`config.mk`:
```
export PLATFORM = ihp-sg13g2
export DESIGN_NAME = serial_subtractor
export DESIGN_NICKNAME = d
export VERILOG_FILES = /design/src/rtl/serial_subtractor.sv
export SDC_FILE = /design/constraint.sdc
export NUM_CORES = 1
export LEC_CHECK = 0
export BUFFER_PORTS_ARGS = -buffer_cell sg13g2_buf_2
export CORE_AREA = 17 17 80 83
export CTS_BUF_LIST = sg13g2_buf_16
export DETAILED_ROUTE_END_ITERATION = 8
export DIE_AREA = 0 0 97 100
export PLACE_DENSITY = 0.68
export SLEW_MARGIN = 20
export SYNTH_ARGS = -nofsm -noshare
export SYNTH_HDL_FRONTEND = slang
export SYNTH_SLANG_ARGS = --single-unit
```
`constraint.sdc`:
```
create_clock -name clk -period 1.25 [get_ports clk]
set_input_delay 0.125 -clock clk [delete_from_list [all_inputs] [get_ports clk]]
set_output_delay 0.125 -clock clk [all_outputs]
set_load 0.01 [all_outputs]
```
`src/rtl/serial_subtractor.sv`:
```
// rtl/serial_subtractor.sv - bit-serial subtractor, diff = a - b - bin, LSB first
//
// Ports:
//   clk, rst            clock; asynchronous active-high reset
//   in_valid, in_ready  operand handshake (a, b, bin sampled in IDLE only)
//   a, b, bin           minuend, subtrahend, borrow in
//   out_valid, out_ready result handshake (diff, bout held until taken)
//   diff, bout          difference modulo 2^WIDTH and final borrow
//   busy                operation in progress or result pending
module serial_subtractor #(
  parameter int WIDTH = 4
) (
  input  logic             clk,
  input  logic             rst,
  input  logic             in_valid,
  output logic             in_ready,
  input  logic [WIDTH-1:0] a,
  input  logic [WIDTH-1:0] b,
  input  logic             bin,
  output logic             out_valid,
  input  logic             out_ready,
  output logic [WIDTH-1:0] diff,
  output logic             bout,
  output logic             busy
);

  localparam int CW = $clog2(WIDTH) + 1;

  typedef enum logic [1:0] {
    IDLE,
    RUN,
    DONE
  } state_t;

  state_t           state;
  state_t           state_nxt;
  logic [WIDTH-1:0] a_sh;
  logic [WIDTH-1:0] b_sh;
  logic             br;
  logic [CW-1:0]    cnt;

  logic             a_i;
  logic             b_i;
  logic             d_i;
  logic             br_nxt;
  logic             last_bit;

  assign a_i      = a_sh[0];
  assign b_i      = b_sh[0];
  assign d_i      = a_i ^ b_i ^ br;
  assign br_nxt   = (~a_i & b_i) | (~(a_i ^ b_i) & br);
  assign last_bit = (cnt == CW'(WIDTH - 1));

  // in_ready is a pure state decode, masked while reset is held
  assign in_ready  = (state == IDLE) & ~rst;
  assign out_valid = (state == DONE);
  assign busy      = (state != IDLE);

  always_comb begin
    state_nxt = state;
    case (state)
      IDLE:    if (in_valid)  state_nxt = RUN;
      RUN:     if (last_bit)  state_nxt = DONE;
      DONE:    if (out_ready) state_nxt = IDLE;
      default:                state_nxt = IDLE;
    endcase
  end

  always_ff @(posedge clk or posedge rst) begin
    if (rst) begin
      state <= IDLE;
    end else begin
      state <= state_nxt;
    end
  end

  always_ff @(posedge clk or posedge rst) begin
    if (rst) begin
      a_sh <= '0;
      b_sh <= '0;
      br   <= 1'b0;
      cnt  <= '0;
      diff <= '0;
      bout <= 1'b0;
    end else begin
      case (state)
        IDLE: begin
          if (in_valid) begin
            a_sh <= a;
            b_sh <= b;
            br   <= bin;
            cnt  <= '0;
          end
        end
        RUN: begin
          a_sh <= a_sh >> 1;
          b_sh <= b_sh >> 1;
          br   <= br_nxt;
          cnt  <= cnt + CW'(1);
          // entering at the MSB means bit 0 reaches diff[0] after WIDTH shifts
          diff <= {d_i, diff[WIDTH-1:1]};
          if (last_bit) bout <= br_nxt;
        end
        default: ;
      endcase
    end
  end

endmodule
```
======== After elaboration in Yosys (flattened, before gate mapping) ========
Cells that the tools add are included.
storage, ports and cells
  input bits .............................. 13
  register bits after elaboration ......... 19
  output and inout port bits .............. 8
operators by class
  reduce and logical (&&, ||, !) cells .... 6
  add/subtract/negate cells ............... 1
  equal/unequal tests ..................... 6
  bitwise logic cells ..................... 9
  mux-type cells .......................... 12
operator list
  cell                                            number
  case mux 4 bit (2 select lines)                 2
  2-to-1 mux 4 bit                                2
  2-to-1 mux 2 bit                                3
  case mux 2 bit (3 select lines)                 1
  case mux 3 bit (2 select lines)                 1
  != test 2 bit (second input constant)           2
  AND reduction 2 bit                             2
  nonzero test 2 bit                              2
  adder 3 x 1 -> 3 bit (second input constant)    1
  AND 1 bit                                       3
  == test 3 x 2 -> 1 bit (second input constant)  1
  2-to-1 mux 3 bit                                1
  inverter 1 bit                                  3
  AND reduction 3 bit                             1
  == test 2 x 1 -> 1 bit (second input constant)  1
  == test 2 bit (second input constant)           1
  logical NOT 2 bit                               1
  != test 2 x 1 -> 1 bit (second input constant)  1
  case mux 1 bit (2 select lines)                 1
  XOR 1 bit                                       2
  2-to-1 mux 1 bit                                1
  bitwise OR 1 bit                                1

======== Depth between registers and ports, before layout ========
Gate-level depths: netlist of run 1.
  word-level depth ........................ 5
  depth in mapped cells ................... 5
  gate-level depth less buffers ........... 3

======== Least setup slack after synthesis of run 1 ========
No wires, ideal clock.
  path type ............................... register to register
  from .................................... reg state[0]
  to ...................................... reg bout
  buffers on the path ..................... 2
  arrival time ............................ 664 ps
  stages on the path, launching flop included .. 6
  data required time ...................... 1,132 ps
  path slack .............................. 468 ps
  clock period less this slack ............ 782 ps
  cell sequence ........................... dfrbpq_1 > buf_8 > nand2b_2 > buf_4 > or3_1 > mux2_1
on the way
  cells in the longest elaborated chain, start to end .. 2
RTL lines
  what                                  line  text
  start: declaration                    35    state_t state;
  start signal: assignment              73    state <= state_nxt;
  == test 2 x 1 -> 1 bit                86    case (state)
  AND reduction 2 bit (no source line)  -
  end signal: assignment                102   if (last_bit) bout <= br_nxt;
  end: declaration                      23    output logic bout,
Every way passes these cells.
A chain may end at the register's enable or synchronous reset.

======== Worst setup path after layout of run 1 ========
  from .................................... reg state[1]
  to ...................................... out out_valid
on the way
  cells in the longest elaborated chain, start to end .. 1
RTL lines
  what              line  text
  == test 2 bit     56    assign out_valid = (state == DONE);
  end: declaration  20    output logic out_valid,
Every way passes these cells.

==> metrics.md, run 1 <==
| Metric | Value |
|---|---|
| Placer congestion estimate | `0.509` |
| Synth area leader | `dfrbpq_1` |
| Fin crit share | `87.5%` |
| Worst slew margin | `91.5%` |
| Largest family of logic cells by synthesized area | `compound AO/OA/AOI/OAI gates` |
| Seq pwr share | `47.3%` |
| Chip height | `100 um` |
| Mux contribution to synthesized area | `5.23%` |
| H-tree levels | `2` |
| Tmin final | `1.09 ns` |
| Die Area | `9700 um2` |
| Reg2reg setup slack | `0.30 ns` |
| # diodes | `0` |
| Post-detailed-route DRC marker count | `0` |
| Commonest non-fill, non-tap cell in the layout | `o21ai_1` |
| Highest clock rate | `0.915 GHz` |
| WL per Instance | `23.6 um` |
| Critical path endpoint category | `primary output` |
| YS warnings | `1` |
| Library cells used by synthesis | `23` |
| CTS sink cnt | `19` |
| Leakage power total | `0.117 uW` |
| Root buffer cell | `buf_16` |
| Die width | `97 um` |
| Clock skew | `0.00153 ns` |
| Vias in the first global route | `813` |
| Post-Route WL | `3040 um` |
| Final setup fails | `0` |
| TritonCTS Buffers | `5` |
| Filler-free cell count of the finished design | `129` |
| Core ar. | `3770 um2` |
| Post-CTS Resized | `0` |
| GRT Residual Overflow | `0` |
| Area after DPL | `1910 um2` |
| Clk pin slew, worst setup/hold paths | `0.02 ns` |
| Metal4 WL | `37 um` |
| Clock power frac | `28.5%` |
| Worst slew pin tran | `0.214 ns` |
| Hold Path Depth | `3` |
| Fin area | `2140 um2` |
| Most frequent cells in the layout | `21 x o21ai_1, 20 x buf_2, 19 x dfrbpq_1` |
| Post-synthesis sequential area ratio | `53.7%` |
| CP Class | `reg2out` |
| Global-route wire length before repair | `5060 um` |
| Starting Density | `46.0%` |
| Max-fanout violation count | `0` |
| Compound-Gate Fraction of Synth Area | `18.1%` |
| I/O Buffers | `20` |
| Metal3 WL | `1350 um` |
| DR vias | `776` |
| Worst hold path endpoint | `state[1]` |
| Seq cells post-synth | `19` |
| Post-CTS Setup Bufs | `0` |
| Drt first-iter violations | `44` |
| Synthesized area per cell | `17.5 um2` |
| Hold Crit Class | `in2reg` |
| Endpoints failing hold | `0` |
| Fraction of layout instances using a drive strength above 1 | `20.9%` |
| Row count | `16` |
| Worst VDD drop | `12.5 mV` |
| CTS Hold Bufs | `0` |
| Power Dens Cells | `1290 nW/um2` |
| Post-synthesis simple-gate area fraction | `15.3%` |
| WP data arrival | `0.97 ns` |
| Post-route Metal2 wirelength | `1660 um` |
| Hold Crit Start | `out_ready` |
| TritonRoute pass-1 iters | `4` |
| Syn Nets | `112` |
| Initial antenna violation count | `0` |
| Setup_tns | `0 ns` |
| Largest net degree at the start of global routing | `9` |
| Synthesized area | `1730 um2` |
| Area Overhead vs Synth | `23.5%` |
| Post-DRT Antenna Nets | `0` |
| Reg2reg start | `state[1]` |
| # nets final | `143` |
| Vias per std cell | `6.02` |
| Startpoint types | `flip-flop` |
| Logic pwr share | `24.2%` |
| Total track usage | `5.00%` |
| Cells after Synth | `99` |
| CTS max path bufs | `2` |
| P_int | `2100 uW` |
| XOR/XNOR Fraction of Synth Area | `1.67%` |
| Most common flop cell mapped by yosys | `dfrbpq_1` |
| CTS tree | `built` |
| Status | `finished, final reports clean` |
| CP Data Required Time | `1.12 ns` |
| Max-cap viol count | `0` |
| Hpwl dp | `2350 um` |
| Switching share of power | `23.8%` |
| Worst R2R End | `br` |
| Crit-path max FO | `8` |
| Yosys top cell area share | `53.7%` |
| Reg2Reg Depth | `5` |
| Top cells by area, synth | `dfrbpq_1 54%, o21ai_1 11%, mux2_1 5.2%, nor2b_1 5.2%, a22oi_1 5.0%` |
| Final Slew Violations | `0` |
| Placed Cells | `123` |
| Tap Count | `0` |
| Psw | `656 uW` |
| RSZ-0062 raised after global routing | `false` |
| Number of I/O pins | `21` |
| Final hold slack | `0.181 ns` |
| Clock Latency Late Sink | `0.13 ns` |
==> worst max path at each step <==
stage / from / end / depth (start not counted)
floorplan: state[0] / bout / 5
global placement: state[1] / br / 5
detailed placement: state[1] / br / 5
CTS: state[1] / out_valid / 4
global route: state[1] / out_valid / 4
finish: state[1] / out_valid / 4
==> kinds of logic (layout without fill, tap and decap cells) <==
logic type,Yosys count,in the layout
AO/OA/AOI/OAI,32,32
XOR/XNOR,2,2
buffers and inverters,11,41
flip-flops,19,19
multiplexers,5,5
AND/OR/NAND/NOR,30,30
==> state kept, by name, summed over array words and instances (netlist names) <==
register	count
a_sh	4
b_sh	4
diff	4
cnt	3
state	2
bout	1
br	1
==> synth_stat cells, drive strengths merged, types with 2 or more instances <==
cell	instances
mux2	5
inv	5
a22oi	8
buf	6
nand2b	3
dfrbpq	19
or2	3
nor3	2
nor2b	10
nor2	5
o21ai	21
nand2	6
==> per-stage QoR <==
step                      power [uW]  worst slack (ns)  util, %
after floorplan                 1810             0.468        -
after global placement          1950             0.308     50.6
final                           2760             0.157     56.8
after global routing            2910            0.0792     56.8
after detailed placement        1980             0.302     50.6
after CTS                       2770             0.161     56.8
==> routing by layer <==
metal,up-vias,track usage [%],share of wire [%]
Metal5,-,0,0
Metal4,0,0,1.2
Metal3,11,7.37,44
Metal2,344,13.6,54
Metal1,421,-,-
==> power groups by stage <==
stage	sequential (uW)	clock, uW	combinational (uW)
3_3_place_gp	1300	0	652
3_5_place_dp	1310	0	666
6_report	1310	785	668
4_1_cts	1310	789	672
5_1_grt	1330	825	751
2_1_floorplan	1290	0	513
==> cell type report <==
type / instances / area, um2
clock buffer: 5 / 227
clock inverter: 1 / 5.44
fill: 202 / 1630
inverter: 5 / 27.2
multi-input combinational: 69 / 699
sequential: 19 / 931
timing repair buffer: 30 / 254
==> worst max-delay path: stages (launching register included) <==
cell	delay, ns
dfrbpq_1	0.19
buf_1	0.17
buf_1	0.19
nor2b_1	0.17
buf_2	0.12
(Power assumes the default switching activity.)
==> inputs of run 2 (changes only) <==
Settings changed: REMOVE_ABC_BUFFERS set to 1.
==> run 2 against run 1 <==
Net effect:
- first-iteration DRC count is 41% lower
- combinational power hardly changed
- worst setup slack better by 0.091 ns
- critical path depth is 1 higher
- global-route usage is 0.16 points lower
- non-clock buffer count stayed put
- critical endpoint is now in_ready
- die area stayed put
- sequential power hardly changed
==> metrics.md, run 2 (synthesis results as in run 1) <==
| Metric | Value |
|---|---|
| CP cell instances | `buf_1 -> buf_1 -> or2_1 -> nor2_1 -> buf_2` |
| Power Dens Cells | `1280 nW/um2 (-0.29%)` |
| Worst setup path endpoint | `in_ready` |
| Fin crit share | `80.2% (-7.3 points)` |
| TritonRoute pass-1 iters | `5 (+1)` |
| # diodes | `0 (unchanged)` |
| Crit-path max FO | `6 (-2)` |
| Clock power frac | `28.2% (-0.3 points)` |
| Clock skew | `0.000667 ns (-0.000867 ns)` |
| Largest registers | `a_sh x4, b_sh x4, diff x4` |
| H-tree levels | `2 (unchanged)` |
| Worst R2R End | `cnt[0]` |
| Reg2reg start | `state[0]` |
| Vias in the first global route | `802 (-1.4%)` |
| Seq pwr share | `47.5% (+0.2 points)` |
| Max-cap viol count | `0 (unchanged)` |
| Placer congestion estimate | `0.512 (+0.51%)` |
| Worst slew pin tran | `0.212 ns (-0.00198 ns)` |
| P_int | `2100 uW (about the same)` |
| Post-CTS Resized | `0 (unchanged)` |
| Area after DPL | `1910 um2 (about the same)` |
| Final Util | `56.8% (about the same)` |
| Setup_tns | `0 ns (unchanged)` |
| Fraction of layout instances using a drive strength above 1 | `21.7% (+0.78 points)` |
| Post-detailed-route DRC marker count | `0 (unchanged)` |
| Multi-input gate area | `699 um2 (unchanged)` |
| Psw | `650 uW (-0.89%)` |
| Reg2reg setup slack | `0.32 ns (+0.02 ns)` |
| Switching share of power | `23.6% (-0.16 points)` |
| Post-Route WL | `2970 um (-2.3%)` |
| Final Slew Violations | `0 (unchanged)` |
| I/O Buffers | `20 (unchanged)` |
| Tap Count | `0 (unchanged)` |
| Core ar. | `3770 um2 (unchanged)` |
| Worst VDD drop | `9.85 mV (-21%)` |
| CTS tree | `built` |
| Post-CTS Setup Bufs | `0 (unchanged)` |
| Highest clock rate | `0.997 GHz (+9.0%)` |
| CTS sink cnt | `19 (unchanged)` |
| Most frequent cells in the layout | `21 x o21ai_1, 21 x buf_2, 19 x dfrbpq_1` |
| Logic pwr share | `24.3% (about the same)` |
| Initial antenna violation count | `0 (unchanged)` |
| Largest net degree at the start of global routing | `9 (unchanged)` |
| Post-DRT Antenna Nets | `0 (unchanged)` |
| CP Class | `reg2out` |
| FF+latch area | `931 um2 (unchanged)` |
| Total track usage | `4.85% (-0.16 points)` |
| Clk pin slew, worst setup/hold paths | `0.02 ns (about the same)` |
| Number of I/O pins | `21 (unchanged)` |
| Reg2Reg Depth | `5 (unchanged)` |
| Max-fanout violation count | `0 (unchanged)` |
| Status | `finished, final reports clean` |
| Drt first-iter violations | `26 (-41%)` |
| Leakage power total | `0.116 uW (-0.95%)` |
| CTS Hold Bufs | `0 (unchanged)` |
| Tmin final | `1.00 ns (-0.0907 ns)` |
| Fin area | `2140 um2 (about the same)` |
| Worst slew margin | `91.5% (about the same)` |
| GRT Residual Overflow | `0 (unchanged)` |
| Slowest CP cell | `dfrbpq_1` |
| Endpoints failing hold | `0 (unchanged)` |
| RSZ-0062 raised after global routing | `false` |
| Die width | `97 um (unchanged)` |
| DR vias | `779 (+0.39%)` |
| Crit-path max cell delay | `0.20 ns (about the same)` |
| Startpoint types | `flip-flop` |
| Clock Latency Late Sink | `0.13 ns (about the same)` |
| Area Overhead vs Synth | `23.6% (about the same)` |
| Row count | `16 (unchanged)` |
| Hold Crit Class | `in2reg` |
| Global-route wire length before repair | `4850 um (-4.3%)` |
| Final setup fails | `0 (unchanged)` |
| Fillers | `209 (+3.5%)` |
| CP Data Required Time | `1.12 ns (about the same)` |
| Crit path top cell by count | `buf_1` |
| Critical Path Source | `state[0]` |
| Starting Density | `46.0% (unchanged)` |
| Critical path endpoint category | `primary output` |
| # nets final | `143 (unchanged)` |
| CTS max path bufs | `2 (unchanged)` |
| Hpwl dp | `2330 um (-0.78%)` |
| Vias per std cell | `6.04 (+0.39%)` |
| Chip height | `100 um (unchanged)` |
| Power, Total | `2750 uW (-0.20%)` |
| WP data arrival | `0.88 ns (-0.09 ns)` |
| TritonCTS Buffers | `5 (unchanged)` |
| WL per Instance | `23.0 um (-2.3%)` |
| Root buffer cell | `buf_16` |
| Die Area | `9700 um2 (unchanged)` |
[run 2: cell types whose count changed in the layout (fill, tap and decap cells not counted)]
cell,previous run,this run
buf_1,10,9
buf_2,20,21
[run 2: per-stage QoR]
stage | hold WS (ns) | setup slack (ns) | std cells
floorplan | 0.253 | 0.273 | 93
global placement | 0.288 | 0.370 | 123
detailed placement | 0.284 | 0.309 | 123
CTS | 0.176 | 0.238 | 129
global route | 0.187 | 0.164 | 129
finish | 0.184 | 0.247 | 129
[run 2: layout make-up]
cell class | instances | share of cell area, %
multi-input combinational | 69 | 32.6
inverter | 5 | 1.27
clock inverter | 1 | 0.254
sequential | 19 | 43.4
timing repair buffer | 30 | 11.9
clock buffer | 5 | 10.6
[run 2: per-layer routing]
| layer | share of wire (%) | routed length, um | track usage, % | vias up |
|---|---|---|---|---|
| Metal4 | 1.4 | 43 | 0 | 0 |
| Metal5 | 0 | 0 | 0 | - |
| Metal2 | 54 | 1610 | 12.9 | 347 |
| Metal3 | 44 | 1320 | 7.33 | 12 |
| Metal1 | - | - | - | 420 |
[run 2: power by group through the flow]
stage,clock (uW),combinational (uW),sequential [uW]
detailed placement,0,673,1320
global route,810,745,1330
floorplan,0,395,1340
finish,776,668,1310
CTS,785,675,1310
global placement,0,655,1310
[run 2: worst min path at each step]
stage | endpoint | cells past startpoint | from | slack [ns]
2_1_floorplan | state[1] | 2 | out_ready | 0.25
4_1_cts | state[1] | 3 | out_ready | 0.18
5_1_grt | state[1] | 3 | out_ready | 0.19
3_5_place_dp | b_sh[2] | 2 | b_sh[2] | 0.28
6_report | state[1] | 3 | out_ready | 0.18
3_3_place_gp | diff[3] | 2 | diff[3] | 0.29
[run 2: critical path: cells and delay by family (launching register included)]
family	cells	cell delay (ns)
buffers and inverters	3	0.34
DFF	1	0.20
and+or+nand+nor	2	0.20
==> inputs of run 3 (changes only) <==
Settings changed: ABC_AREA set to 1, PLACE_DENSITY 0.68 to 0.65.
Clock period 1.25 ns to 1 ns, I/O delays scaled along.
==> run 3 against run 2 <==
Net effect:
- sequential share of layout area rose by 1.5 points
- worst setup slack got worse by 0.059 ns
- clock skew rose by 0.00052 ns
- cell count rose by 6.2%
- flip-flop and latch count did not move
- hold slack got worse by 0.032 ns
- area after synthesis fell by 5.0%
- non-clock buffer count fell by 4
- combinational power rose by 37%
- global-route usage fell by 0.20 points
- die area did not move
- critical path depth rose by 2
- critical path type is now reg2reg
- highest routed layer unchanged
==> metrics.md, run 3 <==
| Metric | Value |
|---|---|
| Status | `finished, final reports clean` |
| Clock Latency Late Sink | `0.13 ns (about the same)` |
| Largest net degree at the start of global routing | `9 (unchanged)` |
| Clock skew | `0.00119 ns (+0.000519 ns)` |
| Most frequent cells in the layout | `26 x nand2_1, 21 x buf_2, 19 x dfrbpq_1` |
| Largest registers | `a_sh x4, b_sh x4, diff x4` |
| Number of I/O pins | `21 (unchanged)` |
| Post-CTS Resized | `0 (unchanged)` |
| Endpoints failing hold | `0 (unchanged)` |
| Hold Crit Class | `in2reg` |
| I/O Buffers | `20 (unchanged)` |
| Worst VDD drop | `9.16 mV (-7.0%)` |
| DR vias | `710 (-8.9%)` |
| Die Area | `9700 um2 (unchanged)` |
| Critical path endpoint category | `flip-flop` |
| CTS tree | `built` |
| Reg2reg start | `state[1]` |
| Worst slew margin | `91.3% (-0.23 points)` |
| Tmin final | `0.812 ns` |
| Final Slew Violations | `0 (unchanged)` |
| Synth area leader | `dfrbpq_1` |
| TritonCTS Buffers | `5 (unchanged)` |
| WP data arrival | `0.82 ns (-0.06 ns)` |
| Max-cap viol count | `0 (unchanged)` |
| Post-detailed-route DRC marker count | `0 (unchanged)` |
| Vias per std cell | `5.18 (-14%)` |
| Tap Count | `0 (unchanged)` |
| Total track usage | `4.65% (-0.20 points)` |
| Starting Density | `43.7% (-2.3 points)` |
| H-tree levels | `2 (unchanged)` |
| Library cells used by synthesis | `17 (-26%)` |
| Reg2reg setup slack | `0.19 ns (-0.13 ns)` |
| Yosys top cell area share | `56.5% (+2.8 points)` |
| Drt first-iter violations | `45 (+73%)` |
| Chip height | `100 um (unchanged)` |
| Fin area | `2070 um2 (-3.3%)` |
| Seq cells post-synth | `19 (unchanged)` |
| # nets final | `151 (+5.6%)` |
| # diodes | `0 (unchanged)` |
| Post-CTS Setup Bufs | `0 (unchanged)` |
| Synthesized area per cell | `15.4 um2 (-12%)` |
| Clk pin slew, worst setup/hold paths | `0.02 ns (about the same)` |
| Root buffer cell | `buf_16` |
| Row count | `16 (unchanged)` |
| Critical Path Source | `state[1]` |
| Reg2Reg Depth | `7 (+2)` |
| Area after DPL | `1840 um2 (-3.7%)` |
| Synthesized area | `1650 um2 (-5.0%)` |
| Post-Route WL | `2750 um (-7.3%)` |
| Startpoint types | `flip-flop` |
| Worst slew pin tran | `0.218 ns (+0.00569 ns)` |
| Fillers | `230 (+10%)` |
| Final setup fails | `0 (unchanged)` |
| Placer congestion estimate | `0.503 (-1.8%)` |
| Crit-path max FO | `8 (+2)` |
| Core ar. | `3770 um2 (unchanged)` |
| CP Class | `reg2reg` |
| Max-fanout violation count | `0 (unchanged)` |
| GRT Residual Overflow | `0 (unchanged)` |
| Setup_tns | `0 ns (unchanged)` |
| Global-route wire length before repair | `4440 um (-8.3%)` |
| Post-DRT Antenna Nets | `0 (unchanged)` |
| CTS Hold Bufs | `0 (unchanged)` |
| Leakage power total | `0.117 uW (+0.43%)` |
| Worst setup path endpoint | `cnt[1]` |
| Power Dens Cells | `1710 nW/um2 (+33%)` |
| TritonRoute pass-1 iters | `4 (-1)` |
| YS warnings | `1 (unchanged)` |
| Most frequent cell after synthesis | `nand2_1` |
| Most common flop cell mapped by yosys | `dfrbpq_1` |
| CTS max path bufs | `2 (unchanged)` |
| Hpwl dp | `2190 um (-6.0%)` |
| Fraction of layout instances using a drive strength above 1 | `23.4% (+1.7 points)` |
| Commonest non-fill, non-tap cell in the layout | `nand2_1` |
| Die width | `97 um (unchanged)` |
| WL per Instance | `20.1 um (-13%)` |
| CP Data Required Time | `1.01 ns (-0.11 ns)` |
| Highest clock rate | `1.23 GHz` |
| Top cells by area, synth | `dfrbpq_1 56%, nand2_1 11%, nor2_1 5.7%, o21ai_1 5.5%, a21oi_1 5.0%` |
| Vias in the first global route | `733 (-8.6%)` |
| Cells after Synth | `107 (+8.1%)` |
| Initial antenna violation count | `0 (unchanged)` |
| Fin crit share | `81.2%` |
| Post-synthesis sequential area ratio | `56.5% (+2.8 points)` |
| CTS sink cnt | `19 (unchanged)` |
| RSZ-0062 raised after global routing | `false` |
| Commonest cells in the netlist | `26 x nand2_1, 19 x dfrbpq_1, 13 x inv_1, 13 x nor2_1, 10 x o21ai_1` |
| Area Overhead vs Synth | `25.9%` |
| Worst R2R End | `cnt[1]` |
==> run 3: where the power goes <==
group	total, uW	switching (uW)	internal, uW
Clock	974	245	729
Combinational	914	547	367
Sequential	1660	128	1530
Total	3550	920	2630
==> run 3: worst min-delay path by stage <==
stage                     startpoint       end  slack (ns)  cells after the start
after detailed placement        b[3]   b_sh[3]        0.29                      3
after CTS                  out_ready  state[1]        0.15                      3
after global routing            a[3]   a_sh[3]        0.16                      3
after global placement       b_sh[3]   b_sh[2]        0.28                      2
after floorplan                 a[3]   a_sh[3]        0.21                      2
final                           a[3]   a_sh[3]        0.15                      3
==> run 3: final cells by class <==
type | count | area [um2] | area share, %
clock buffer | 5 | 227 | 10.9
sequential | 19 | 931 | 44.9
multi-input combinational | 71 | 595 | 28.7
timing repair buffer | 26 | 227 | 10.9
inverter | 15 | 88.9 | 4.29
clock inverter | 1 | 5.44 | 0.262
==> run 3: cell families after synthesis <==
| kind of cell | count (synthesis) | share of synthesized area [%] |
|---|---|---|
| buffers and inverters | 17 | 7.38 |
| multiplexers | 1 | 1.10 |
| AO/OA/AOI/OAI | 19 | 10.5 |
| flip-flops | 19 | 56.5 |
| AND/OR/NAND/NOR | 51 | 24.6 |
==> run 3: worst max-delay path, stage by stage, from the launching register on <==
cell,delay (ns)
dfrbpq_1,0.18
inv_4,0.04
nand2_2,0.11
nand2_2,0.12
inv_1,0.06
nor2_1,0.08
nor2_1,0.05
nor2b_1,0.05
==> run 3: through the flow <==
step	setup slack [ns]	util (%)	hold slack (ns)	cells	power [uW]
after floorplan	0.172	-	0.206	105	2270
after global placement	0.224	48.8	0.285	131	2570
after detailed placement	0.188	48.8	0.289	131	2600
after CTS	0.179	55.0	0.149	137	3590
after global routing	0.0864	55.0	0.159	137	3780
final	0.188	55.0	0.153	137	3550
==> run 3: routing by layer <==
layer / global-route usage, % / vias up / wire [um]
Metal1: - / 413 / -
Metal2: 11.5 / 295 / 1460
Metal5: 0 / - / 0
Metal4: 0 / 0 / 3
Metal3: 7.63 / 2 / 1290
